**src/rtl/exec_perf_counters.sv**
```systemverilog
// exec_perf_counters: retire-path per-opcode-class, total and cycle counters.
// Build with PERF_TRACE_EN for simulation-only retire and clear trace prints.
module exec_perf_counters #(
  parameter int CNT_W   = 32,
  parameter int PC_W    = 16,
  parameter int INSTR_W = 32
) (
  input  logic               clk,
  input  logic               rst_n,
  input  logic               retire_valid,
  input  logic               retire_flush,
  input  logic [INSTR_W-1:0] retire_instr,
  input  logic [PC_W-1:0]    retire_pc,
  input  logic               cnt_clr,
  input  logic               cnt_freeze,
  input  logic [3:0]         rd_sel,
  output logic [CNT_W-1:0]   rd_data,
  output logic [11:0]        ovf_flags,
  output logic [PC_W-1:0]    last_pc
);

  localparam int NCNT = 12;

  localparam logic [6:0] OP_R   = 7'b0110011;
  localparam logic [6:0] OP_I   = 7'b0010011;
  localparam logic [6:0] OP_ST  = 7'b0100011;
  localparam logic [6:0] OP_LD  = 7'b0000011;
  localparam logic [6:0] OP_BR  = 7'b1100011;
  localparam logic [6:0] OP_LUI = 7'b0110111;
  localparam logic [6:0] OP_AUI = 7'b0010111;
  localparam logic [6:0] OP_JAL = 7'b1101111;
  localparam logic [6:0] OP_JR  = 7'b1100111;

  logic [CNT_W-1:0] cnt_q [NCNT];
  logic [CNT_W-1:0] cnt_d [NCNT];
  logic [11:0]      ovf_q, ovf_d;
  logic [PC_W-1:0]  last_pc_q, last_pc_d;
  logic [CNT_W-1:0] rd_data_q, rd_data_d;

  logic [6:0]      op;
  logic [3:0]      cls;
  logic [NCNT-1:0] inc;
  logic            count_en;
  logic            tick;
  logic            unused_instr;

  assign op           = retire_instr[6:0];
  assign unused_instr = ^retire_instr[INSTR_W-1:7];

  assign count_en = retire_valid & ~retire_flush
                  & ~cnt_freeze & ~cnt_clr;
  assign tick     = ~cnt_freeze & ~cnt_clr;

  always_comb begin
    cls = 4'd9;
    unique case (1'b1)
      op == OP_R:   cls = 4'd0;
      op == OP_I:   cls = 4'd1;
      op == OP_ST:  cls = 4'd2;
      op == OP_LD:  cls = 4'd3;
      op == OP_BR:  cls = 4'd4;
      op == OP_LUI: cls = 4'd5;
      op == OP_AUI: cls = 4'd6;
      op == OP_JAL: cls = 4'd7;
      op == OP_JR:  cls = 4'd8;
      default:      cls = 4'd9;
    endcase
  end

  always_comb begin
    inc = '0;
    for (int i = 0; i < 10; i++) begin
      inc[i] = count_en && (cls == 4'(i));
    end
    inc[10] = count_en;
    inc[11] = tick;
  end

  // Wrap detection uses the pre-increment all-ones value.
  always_comb begin
    ovf_d     = ovf_q;
    last_pc_d = last_pc_q;
    for (int i = 0; i < NCNT; i++) begin
      cnt_d[i] = cnt_q[i] + CNT_W'(inc[i]);
      if (inc[i] && (&cnt_q[i])) begin
        ovf_d[i] = 1'b1;
      end
    end
    if (count_en) begin
      last_pc_d = retire_pc;
    end
    if (cnt_clr) begin
      for (int i = 0; i < NCNT; i++) begin
        cnt_d[i] = '0;
      end
      ovf_d     = '0;
      last_pc_d = '0;
    end
  end

  always_comb begin
    rd_data_d = '0;
    for (int i = 0; i < NCNT; i++) begin
      if (rd_sel == 4'(i)) begin
        rd_data_d = cnt_q[i];
      end
    end
  end

  always_ff @(posedge clk or negedge rst_n) begin
    if (!rst_n) begin
      for (int i = 0; i < NCNT; i++) begin
        cnt_q[i] <= '0;
      end
      ovf_q     <= '0;
      last_pc_q <= '0;
      rd_data_q <= '0;
    end else begin
      for (int i = 0; i < NCNT; i++) begin
        cnt_q[i] <= cnt_d[i];
      end
      ovf_q     <= ovf_d;
      last_pc_q <= last_pc_d;
      rd_data_q <= rd_data_d;
    end
  end

  assign rd_data   = rd_data_q;
  assign ovf_flags = ovf_q;
  assign last_pc   = last_pc_q;

`ifdef PERF_TRACE_EN
`ifndef SYNTHESIS
  logic trace_clr_q;

  always @(posedge clk) begin
    trace_clr_q <= cnt_clr;
    if (count_en) begin
      $display("perf: pc=%0d instr=%h", retire_pc, retire_instr);
    end
    if (cnt_clr && !trace_clr_q) begin
      $display("perf: clr %0d %0d %0d %0d %0d %0d %0d %0d %0d %0d %0d %0d",
               cnt_q[0], cnt_q[1], cnt_q[2], cnt_q[3],
               cnt_q[4], cnt_q[5], cnt_q[6], cnt_q[7],
               cnt_q[8], cnt_q[9], cnt_q[10], cnt_q[11]);
    end
  end
`endif
`else
`endif

endmodule

```
**config.mk**
```make
export PLATFORM = ihp-sg13g2
export DESIGN_NAME = exec_perf_counters
export DESIGN_NICKNAME = d
export VERILOG_FILES = /design/src/rtl/exec_perf_counters.sv
export SDC_FILE = /design/constraint.sdc
export NUM_CORES = 1
export LEC_CHECK = 0
export ABC_AREA = 1
export BUFFER_PORTS_ARGS = -buffer_cell sg13g2_buf_2
export CORE_ASPECT_RATIO = 0.75
export CORE_MARGIN = 20
export CORE_UTILIZATION = 42
export CTS_BUF_LIST = sg13g2_buf_8 sg13g2_buf_16
export CTS_CLUSTER_SIZE = 8
export DETAILED_ROUTE_END_ITERATION = 10
export GPL_TIMING_DRIVEN = 0
export SLEW_MARGIN = 15
export SYNTH_ARGS = -nofsm -noshare
export SYNTH_HDL_FRONTEND = slang
export SYNTH_SLANG_ARGS = --single-unit
```
**constraint.sdc**
```tcl
create_clock -name clk -period 2.3 [get_ports clk]
set_input_delay 0.115 -clock clk [delete_from_list [all_inputs] [get_ports clk]]
set_output_delay 0.115 -clock clk [all_outputs]
set_load 0.01 [all_outputs]
```
Word-level counts from Yosys, hierarchy flattened:

Index checks and enable logic that the tools add are counted.

* input port bits: 58
* memory bits (writable): 0
* output and inout bits: 60
* memories kept: 0
* ROM bits: 0
* logic and storage cells: 152
* bits in latches: 0
* bits in registers: 444

* reduce and logical (&&, ||, !) cells: 49
* equality and inequality tests: 29
* $lt $le $gt $ge: 0
* bitwise operators: 7
* shift-type cells: 0
* add/sub/neg operators: 12
* mux-type cells: 29
* $mul: 0
* div/mod/pow operators: 0

Operators by type and width (number)
* adder 32 x 1 -> 32 bit: 12
* two-way mux 32 bit: 12
* two-way mux 384 bit: 1
* AND reduction 32 bit: 12
* one-hot mux 4 bit (9 select lines): 1
* equality test 4 x 3 -> 1 bit (second input constant): 8
* two-way mux 16 bit: 2
* nonzero test 2 bit: 13
* equality test 4 bit (second input constant): 6
* logical AND 1 bit: 22
* equality test 7 x 6 -> 1 bit (second input constant): 3
* equality test 7 bit (second input constant): 3
* equality test 4 x 2 -> 1 bit (second input constant): 4
* equality test 7 x 5 -> 1 bit (second input constant): 2
* two-way mux 1 bit: 12
* two-way mux 12 bit: 1
* equality test 4 x 1 -> 1 bit (second input constant): 2
* logical NOT 4 bit: 2
* equality test 7 x 2 -> 1 bit (second input constant): 1
* bitwise AND 1 bit: 4
* inverter 1 bit: 3

Logic depth before layout (Yosys ltp):

Gate-level depths: netlist (run 1).

* depth after elaboration: 13
* gate-level depth with buffers: 20
* depth with buffers taken out: 19

Worst setup path before layout (run 1):

Ideal clock, no wire load.

* path type: input-to-reg
* from: in cnt_clr
* to: reg cnt_q[349] in the netlist's numbering
* arrival time: 1.692 ns
* stages on the path: 19
* data required time: 2.177 ns
* setup slack: 0.485 ns
* buffers on the path: 3
* library setup time: 0.123 ns
* cells stage by stage: buf_8 -> nor2_1 -> nand2_2 -> buf_8 -> nor2_2 -> buf_4 -> nand3_1 -> nor2_2 -> nand3_1 -> nor2_2 -> and2_1 -> nand2_2 -> nor2_2 -> inv_2 -> nor2_2 -> nand3_1 -> nor2_2 -> nand2_1 -> a21oi_1

RTL lines
* from (decl): line 14 `input logic cnt_clr,`
* to (signal, indexed assignment): line 120 `cnt_q[i] <= cnt_d[i];`
* to (decl): line 34 `logic [CNT_W-1:0] cnt_q [NCNT];`

==> results of run 1 <==
==> power by group through the flow <==
| stage | clock network [uW] | logic [uW] | registers (uW) |
|---|---|---|---|
| finish | 6460 | 479 | 10500 |
| floorplan | 0 | 129 | 10600 |
| global route | 6730 | 507 | 10500 |
| global placement | 0 | 375 | 10700 |
| detailed placement | 0 | 450 | 10600 |
| CTS | 6440 | 468 | 10500 |
==> tightest hold or removal path, cell delays in order <==
cell and delay [ns]:
buf_2 0.08, inv_1 0.05, o21ai_1 0.08, nor2_1 0.04
==> area by class of cell <==
type                       instances  area, um2  area share [%]
buffer                           242       1833           3.792
clock buffer                      65       2948           6.101
clock inverter                     1      10.89         0.02253
inverter                         413       2268           4.693
multi-input combinational       1894      17170           35.53
sequential                       444      21750           45.00
timing repair buffer             277       2350           4.862
==> per-layer routing <==
layer   vias to the layer above  part of all wire [%]  global-route usage (%)
Metal1                    10946                     -                       -
Metal5                        -                   3.0                  0.9399
Metal3                     1210                    50                   23.77
Metal2                    10715                    38                   24.21
Metal4                      215                   8.8                   1.693
==> flip-flops by register name (all words and copies together), names as in the netlist <==
register   flops
cnt_q        384
rd_data       32
last_pc       16
ovf_flags     12
==> logic make-up (layout without fill, tap and decap cells) <==
| logic type | Yosys count | after routing | synth area share (%) |
|---|---|---|---|
| AND/OR/NAND/NOR | 1487 | 1487 | 30.16 |
| AO/OA/AOI/OAI | 397 | 397 | 9.359 |
| flip-flops | 444 | 444 | 50.61 |
| buffers and inverters | 655 | 998 | 9.536 |
| XOR/XNOR | 10 | 10 | 0.3377 |
==> metrics by stage <==
stage	total power [uW]	instance area, um2	hold slack (ns)
after detailed placement	11010	44950	0.2841
after floorplan	10700	42990	0.2120
final	17410	48330	0.1041
after global routing	17700	48330	0.07670
after global placement	11100	43780	0.2801
after CTS	17380	48170	0.05273
==> path summary, 6_finish.rpt <==
| path | startpoint | endpoint |
|---|---|---|
| worst min register to register | ovf_flags[0]$_DFFE_PN0P_ | ovf_flags[0]$_DFFE_PN0P_ |
| worst min-delay path | cnt_freeze | cnt_q[0]$_DFF_PN0_ |
| max in group asynchronous | rst_n | cnt_q[279]$_DFF_PN0_ |
| worst max-delay path | cnt_freeze | cnt_q[285]$_DFF_PN0_ |
| worst max register to register | cnt_q[0]$_DFF_PN0_ | cnt_q[27]$_DFF_PN0_ |
| min in group asynchronous | rst_n | cnt_q[381]$_DFF_PN0_ |
==> placed cells by master (no fill, tap or decap), drive strengths merged <==
master       netlist  layout
buf              242     568
a221oi            27      27
a21oi            124     124
and4               2       2
nand2b            11      11
nand3b            15      15
nor3             364     364
inv              413     414
dlygate4sd3        0      16
nand4             97      97
nor4              43      43
xnor2              9       9
and2              46      46
nand2            289     289
xor2               1       1
dfrbpq           444     444
nor2             443     443
nor2b             56      56
and3              25      25
o21ai             96      96
nand3             95      95
a22oi            146     146
or2                1       1
a21o               4       4
==> repair_timing <==
item / 4_1_cts / 5_1_grt
setup endpoints to repair: 0 / 53
setup buffers: 0 / 12
resized for setup: 0 / 7
hold endpoints to repair: 16 / 0
hold buffers: 16 / 0
==> flow_summary.json, run 1 <==
{
  "p_leak_uw": 3.472,
  "syn2layout_area_growth_pct": 12.43,
  "cts_tree": "built",
  "die_h_um": 317.1,
  "wl_um": 130400,
  "maxCapViolCount": 0,
  "clock_power_share_pct": 37.1,
  "gp_congestion": 0.6363,
  "die_area_um2": 129800,
  "worst_ir_drop_vdd_mv": 7.270,
  "drv_fanout": 0,
  "detail_route.vias_per_cell": 6.920,
  "synth_nets": 3051,
  "crit_type": "input port to flip-flop",
  "synth.largest_area_cell": "dfrbpq_1",
  "r2r_cells": 17,
  "setup_slack_ns": 0.07725,
  "drive_gt1_share_pct": 7.704,
  "nFillCells": 5888,
  "yosysWarnings": 1,
  "intPower_uw": 14690,
  "post_drt_wl_per_cell_um": 39.10,
  "synth_seq_area_share_pct": 50.61,
  "synth_commonest_cells": "dfrbpq_1, nor2_1, inv_1",
  "worstSkewPairLatency_ns": 0.31,
  "yosys_most_used_dff": "dfrbpq_1",
  "drt-metal2-wl_um": 49900,
  "min_period_over_period_pct": 96.64,
  "r2r_slack_ns": 0.11,
  "crit_family": "simple AND/OR/NAND/NOR gates",
  "whs_path_depth": 4,
  "worst-path-stages": 20,
  "cts_sinks": 444,
  "synth_top_area_share_pct": 50.61,
  "max_stage_delay_ns": 0.25,
  "vias": 23086,
  "pwr-share-comb_pct": 2.7,
  "final-hold-violation-count": 0,
  "coreArea_um2": 100500,
  "ys_top_cells_by_area": "dfrbpq_1, nor2_1, nor3_1, inv_1, nand2_1",
  "synth_area_um2": 42990,
  "synth-seq-cells": 444,
  "htree_levels": 3,
  "grt_use_total_pct": 12.66,
  "die_w_um": 409.4,
  "skew_ns": 0.01302,
  "cp-end-kind": "flip-flop",
  "synth_cell_types": 33,
  "grt_pass1_vias": 22089,
  "slew_violations": 0,
  "firstDrtPassIters": 5,
  "grt_max_degree": 9,
  "cp.arrival_ns": 2.40,
  "num_rows": 72,
  "metal3_length_um": 65140,
  "critPathLaunchType": "input port",
  "dp_hpwl_um": 106700,
  "overflow": 0,
  "power_switching_uw": 2717,
  "cts.path.max_buffers": 3,
  "diodes": 0,
  "power.density_nw_per_um2": 360.2,
  "antenna_found_initial": 0,
  "status": "finished clean",
  "grt_pass1_wl_um": 180500,
  "portBuffers": 87,
  "drc": 0,
  "synth_most_common_cell": "dfrbpq_1",
  "nNetsFinal": 3395,
  "maxSlewHeadroom_pct": 80.31,
  "fmax_mhz": 449.9,
  "synthCells": 2993,
  "place_ws_ns": -0.2505,
  "drt_iter0_markers": 2207,
  "initial_core_util_pct": 42.79,
  "cts_buffers": 65,
  "worst-path-buf-inv": 4,
  "worstPathCellList": "buf_2 > inv_1 > nand2_1 > nor2_1 > buf_4 > buf_2 > nand2_2 > nor2_1 > nand2_1 > nor2_1 > nand3_1 > nor3_1 > nand4_1 > nor2_2 > nand2_1 > nor3_1 > nand2b_1 > nand2b_1 > nand2_1 > nor2_1",
  "path_clk_slew_ns": 0.03,
  "finalNonFillerCells": 3336,
  "crit_path_top_delay_cell": "nand4_1",
  "dp_cells": 3242,
  "pwr-share-seq_pct": 60.2,
  "cp.required_ns": 2.47,
  "hold_path.class": "input port to flip-flop",
  "fin_util_pct": 48.11,
  "setup_violations": 0,
  "fin_crit_ns": 2.223,
  "rsz0062_at_grt": "true",
  "root_buffer": "buf_16",
  "metal4WireLength_um": 11470,
  "setup_tns_ns": 0,
  "power.share.switching_pct": 15.60,
  "tap_cells": 0,
  "ant_nets": 0,
  "tightest_slew_ns": 0.4937,
  "avgSynthCellArea_um2": 14.36,
  "io_pins": 118,
  "crit_path_max_fanout": 8
}
Power figures use the tool's default switching activity.
==> run 2: changes to the inputs <==
- CELL_PAD_IN_SITES_DETAIL_PLACEMENT: not set -> 0
- CELL_PAD_IN_SITES_GLOBAL_PLACEMENT: not set -> 2
- CORE_UTILIZATION: 42 -> 40
- PLACE_DENSITY_LB_ADDON: not set -> 0.1
==> flow_summary.json, run 2 (synthesis results as in run 1) <==
{
  "status": "finished clean",
  "r2r_slack_ns": 0.16,
  "crit_path_top_delay_cell": "nor3_2",
  "min_period_over_period_pct": 96.66,
  "maxSlewHeadroom_pct": 76.82,
  "syn2layout_area_growth_pct": 12.65,
  "fin_crit_ns": 2.223,
  "cp.arrival_ns": 2.40,
  "path_clk_slew_ns": 0.03,
  "final_common_cell": "dfrbpq_1",
  "r2r_cells": 17,
  "crit_start": "cnt_clr",
  "cp.required_ns": 2.48,
  "die_h_um": 323.9,
  "skew_ns": 0.01004,
  "grt_pass1_wl_um": 201500,
  "largest_reg_flops": 384,
  "drive_gt1_share_pct": 7.805,
  "post_drt_wl_per_cell_um": 44.14,
  "whs_ns": 0.08833,
  "detail_route.vias_per_cell": 6.875,
  "wl_um": 147600,
  "tightest_slew_ns": 0.5813,
  "die_area_um2": 135600,
  "nFillCells": 6454,
  "cts.path.max_buffers": 3,
  "cts_tree": "built",
  "drv_fanout": 0,
  "drc": 0,
  "worst_ir_drop_vdd_mv": 9.667,
  "slew_violations": 0,
  "dp_hpwl_um": 122700,
  "worstPathCellList": "buf_8 > nor2_1 > nand2_2 > buf_8 > buf_2 > nor2_2 > buf_4 > nand2_1 > nor3_2 > nand2_1 > nor2b_2 > and2_1 > nand2_1 > nor2_2 > nand2_1 > nor3_2 > nand2_1 > nor2_1 > a21oi_1 > nor2_1",
  "ant_nets": 0,
  "setup_violations": 0,
  "fin_util_pct": 45.77,
  "overflow": 0,
  "crit_type": "input port to flip-flop",
  "power.density_nw_per_um2": 361.7,
  "regMostFlops": "cnt_q",
  "coreArea_um2": 105800,
  "io_pins": 118,
  "drt_iter0_markers": 1897,
  "critPathLaunchType": "input port",
  "fmax_mhz": 449.8,
  "antenna_found_initial": 3,
  "crit_end": "cnt_q[383]$_DFF_PN0_",
  "cp_common_cell": "nand2_1",
  "firstDrtPassIters": 7,
  "cts_sinks": 444,
  "grt_use_total_pct": 13.93,
  "p_leak_uw": 3.780,
  "worstSkewPairLatency_ns": 0.30,
  "num_rows": 74,
  "seqCellArea_um2": 21750,
  "root_buffer": "buf_16",
  "setup_tns_ns": 0,
  "cts_buffers": 65,
  "initial_core_util_pct": 40.63,
  "nNetsFinal": 3403,
  "finalNonFillerCells": 3344,
  "portBuffers": 87,
  "htree_levels": 3,
  "dp_cells": 3241,
  "timing.rr.end": "cnt_q[27]$_DFF_PN0_",
  "final_cell_mix": "dfrbpq_1, nor2_1, inv_1",
  "maxCapViolCount": 0,
  "die_w_um": 418.5,
  "gp_congestion": 0.5770,
  "grt_pass1_vias": 22252,
  "multi_input_area_um2": 17190,
  "hold_path.class": "input port to flip-flop",
  "r2r-start": "cnt_q[0]$_DFF_PN0_",
  "max_stage_delay_ns": 0.22,
  "final-hold-violation-count": 0,
  "cp-end-kind": "flip-flop",
  "vias": 22990,
  "diodes": 0,
  "tap_cells": 0,
  "crit_path_max_fanout": 8,
  "grt_max_degree": 9
}
[run 2: worst max-delay path, delay by kind of cell]
family	cells	cell delay, ns
compound gates	1	0.12
simple gates	15	1.75
buf+inv	4	0.40
[run 2: how the worst min path moves through the flow]
stage                             end  cells past startpoint                   start
4_1_cts            cnt_q[0]$_DFF_PN0_                      4              cnt_freeze
2_1_floorplan      cnt_q[0]$_DFF_PN0_                      0                   rst_n
3_3_place_gp   last_pc[1]$_DFFE_PN0P_                      2  last_pc[1]$_DFFE_PN0P_
3_5_place_dp   last_pc[3]$_DFFE_PN0P_                      2  last_pc[3]$_DFFE_PN0P_
5_1_grt            cnt_q[0]$_DFF_PN0_                      4              cnt_freeze
6_report           cnt_q[0]$_DFF_PN0_                      4              cnt_freeze
[run 2: through the flow]
| step | worst slack (ns) | power (uW) | cell area (um2) |
|---|---|---|---|
| floorplan | 0.4847 | 10700 | 42990 |
| global placement | -3.883 | 11130 | 43780 |
| detailed placement | -0.4724 | 11040 | 44940 |
| CTS | 0.04032 | 17480 | 48210 |
| global route | -0.02371 | 17790 | 48430 |
| finish | 0.07683 | 17510 | 48430 |
[run 2: layout make-up]
type	count	share of cell area, %
plain buffers	242	3.784
clock buffers	65	6.088
clock inverters	1	0.02248
inverters	413	4.680
multi-input cells	1894	35.49
flip-flops and latches	444	44.92
repair buffers	285	5.021
[run 2: power breakdown]
group          switching (uW)  total, uW  internal, uW
combinational             395        505           110
clock                    2420       6540          4110
sequential               5.00      10500         10500
[run 2: what timing repair did]
action                                  CTS  global route
gates cloned                              0             0
setup buffers                             2            19
endpoints found under the setup margin   16            33
endpoints found under the hold margin    16             0
gates resized for setup                   2             8
pin swaps                                 1            14
hold buffers                             16             0
[run 2: layer usage]
layer | GRT usage (%) | wire length, um | vias to the layer above
Metal4 | 1.264 | 10260 | 90
Metal5 | 0.6141 | 2424 | -
Metal1 | - | - | 10990
Metal2 | 29.61 | 62600 | 10884
Metal3 | 24.71 | 72340 | 1026
==> run 3: changes to the inputs <==
- CORE_UTILIZATION: 40 -> 25
- CTS_CLUSTER_SIZE: 8 -> 7
==> flow_summary.json, run 3 (synthesis results as in run 1) <==
{
  "power.density_nw_per_um2": 380.0,
  "drt_iter0_markers": 1499,
  "coreArea_um2": 170000,
  "cts_sinks": 444,
  "crit_end": "rd_data[11]$_DFF_PN0_",
  "cp.required_ns": 2.47,
  "violations": "max-fanout violations, negative setup slack",
  "p_total_uw": 18880,
  "root_buffer": "buf_16",
  "tap_cells": 0,
  "cts_buffers": 81,
  "drc": 0,
  "crit_start": "rd_sel[2]",
  "htree_levels": 4,
  "wl_um": 172300,
  "syn2layout_area_growth_pct": 15.56,
  "grt_max_degree": 17,
  "cts.path.max_buffers": 3,
  "maxSlewHeadroom_pct": 72.46,
  "grt_use_total_pct": 10.61,
  "crit_path_max_fanout": 8,
  "portBuffers": 87,
  "grt_pass1_wl_um": 228800,
  "drive_gt1_share_pct": 8.904,
  "fmax_mhz": 412.0,
  "die_h_um": 399.1,
  "largest_reg_flops": 384,
  "final_common_cell": "dfrbpq_1",
  "final_area_um2": 49670,
  "post_drt_wl_per_cell_um": 50.59,
  "crit_type": "input port to flip-flop",
  "slew_violations": 0,
  "die_area_um2": 207100,
  "p_leak_uw": 7.694,
  "dp_hpwl_um": 144400,
  "vias": 22917,
  "status": "complete, but fails checks",
  "grt_pass1_vias": 22793,
  "maxCapViolCount": 0,
  "tightest_slew_ns": 0.6904,
  "place_ws_ns": -0.7272,
  "cts_tree": "built",
  "setup_slack_ns": -0.1273,
  "drv_fanout": 1,
  "ant_nets": 0,
  "final-hold-violation-count": 0,
  "critPathLaunchType": "input port",
  "skew_ns": 0.01016,
  "cp-end-kind": "flip-flop",
  "r2r-start": "cnt_q[0]$_DFF_PN0_",
  "initial_core_util_pct": 25.28,
  "worstSkewPairLatency_ns": 0.35,
  "final_cell_mix": "dfrbpq_1, buf_1, nor2_1",
  "die_w_um": 518.8,
  "path_clk_slew_ns": 0.02,
  "r2r_cells": 17,
  "num_rows": 94,
  "gp_congestion": 0.5321,
  "setup_violations": 2,
  "fin_crit_ns": 2.427,
  "antenna_found_initial": 7,
  "r2r_slack_ns": 0.21,
  "worst_ir_drop_vdd_mv": 8.572,
  "io_pins": 118,
  "hold_path.class": "input port to flip-flop",
  "detail_route.vias_per_cell": 6.730,
  "timing.rr.end": "cnt_q[30]$_DFF_PN0_",
  "nNetsFinal": 3462,
  "regMostFlops": "cnt_q",
  "place_area_um2": 44960,
  "fin_util_pct": 29.21,
  "min_period_over_period_pct": 105.5,
  "firstDrtPassIters": 5,
  "cp.arrival_ns": 2.59,
  "overflow": 0
}
run 3: cell count changes in the layout (fill, tap and decap cells not counted), sizes merged:
cell and change:
buf +54, dlygate4sd3 +5, antennanp +2
run 3: stage by stage:
step                cells   TNS, ns  hold WS [ns]
global route         3403  -0.01230       0.03923
floorplan            2993         0        0.2120
detailed placement   3243    -54.07        0.2814
global placement     3080  -1817.09        0.2781
finish               3405   -0.1346       0.08914
CTS                  3349  -0.03249       0.01132
run 3: layout make-up:
| cell class | count | area, um2 |
|---|---|---|
| timing repair buffer | 328 | 2859 |
| inverter | 413 | 2268 |
| fill | 11618 | 120400 |
| clock buffer | 81 | 3674 |
| multi-input combinational | 1894 | 17260 |
| sequential | 444 | 21750 |
| buffer | 242 | 1834 |
| clock inverter | 1 | 10.89 |
| antenna | 2 | 10.89 |
run 3: metal layers:
| metal | part of all wire [%] | track usage, % | vias up | wire length [um] |
|---|---|---|---|---|
| Metal4 | 4.3 | 0.5073 | 44 | 7363 |
| Metal2 | 43 | 21.92 | 11077 | 74660 |
| Metal1 | - | - | 11097 | - |
| Metal3 | 51 | 19.72 | 699 | 88100 |
| Metal5 | 1.2 | 0.3946 | - | 2131 |
run 3: worst min path at each step:
stage                                 startpoint                     end  slack, ns  depth (start not counted)
after global routing             retire_instr[6]    cnt_q[320]$_DFF_PN0_       0.04                          4
after global placement    last_pc[9]$_DFFE_PN0P_  last_pc[9]$_DFFE_PN0P_       0.28                          2
after floorplan                            rst_n      cnt_q[0]$_DFF_PN0_       0.21                          0
after detailed placement  last_pc[9]$_DFFE_PN0P_  last_pc[9]$_DFFE_PN0P_       0.28                          2
after CTS                                cnt_clr      cnt_q[1]$_DFF_PN0_       0.01                          4
final                            retire_instr[6]    cnt_q[160]$_DFF_PN0_       0.09                          4
run 3: worst max-delay path: stages:
cell and delay (ns):
buf_2 0.08, nor2b_1 0.20, nand2_1 0.35, inv_1 0.28, buf_1 0.32, buf_1 0.22, buf_1 0.35, a22oi_1 0.40
nand4_1 0.27
run 3: timing repair:
action	CTS	global route
hold buffers	21	0
setup endpoints to repair	42	105
hold endpoints to repair	20	0
setup buffers	3	54
gates resized for setup	3	27
pin swaps	1	31
run 3: report_power, final:
part           internal [uW]  switching (uW)  total, uW
clock                   5120            2740       7870
combinational            116             417        533
sequential             10500            5.41      10500
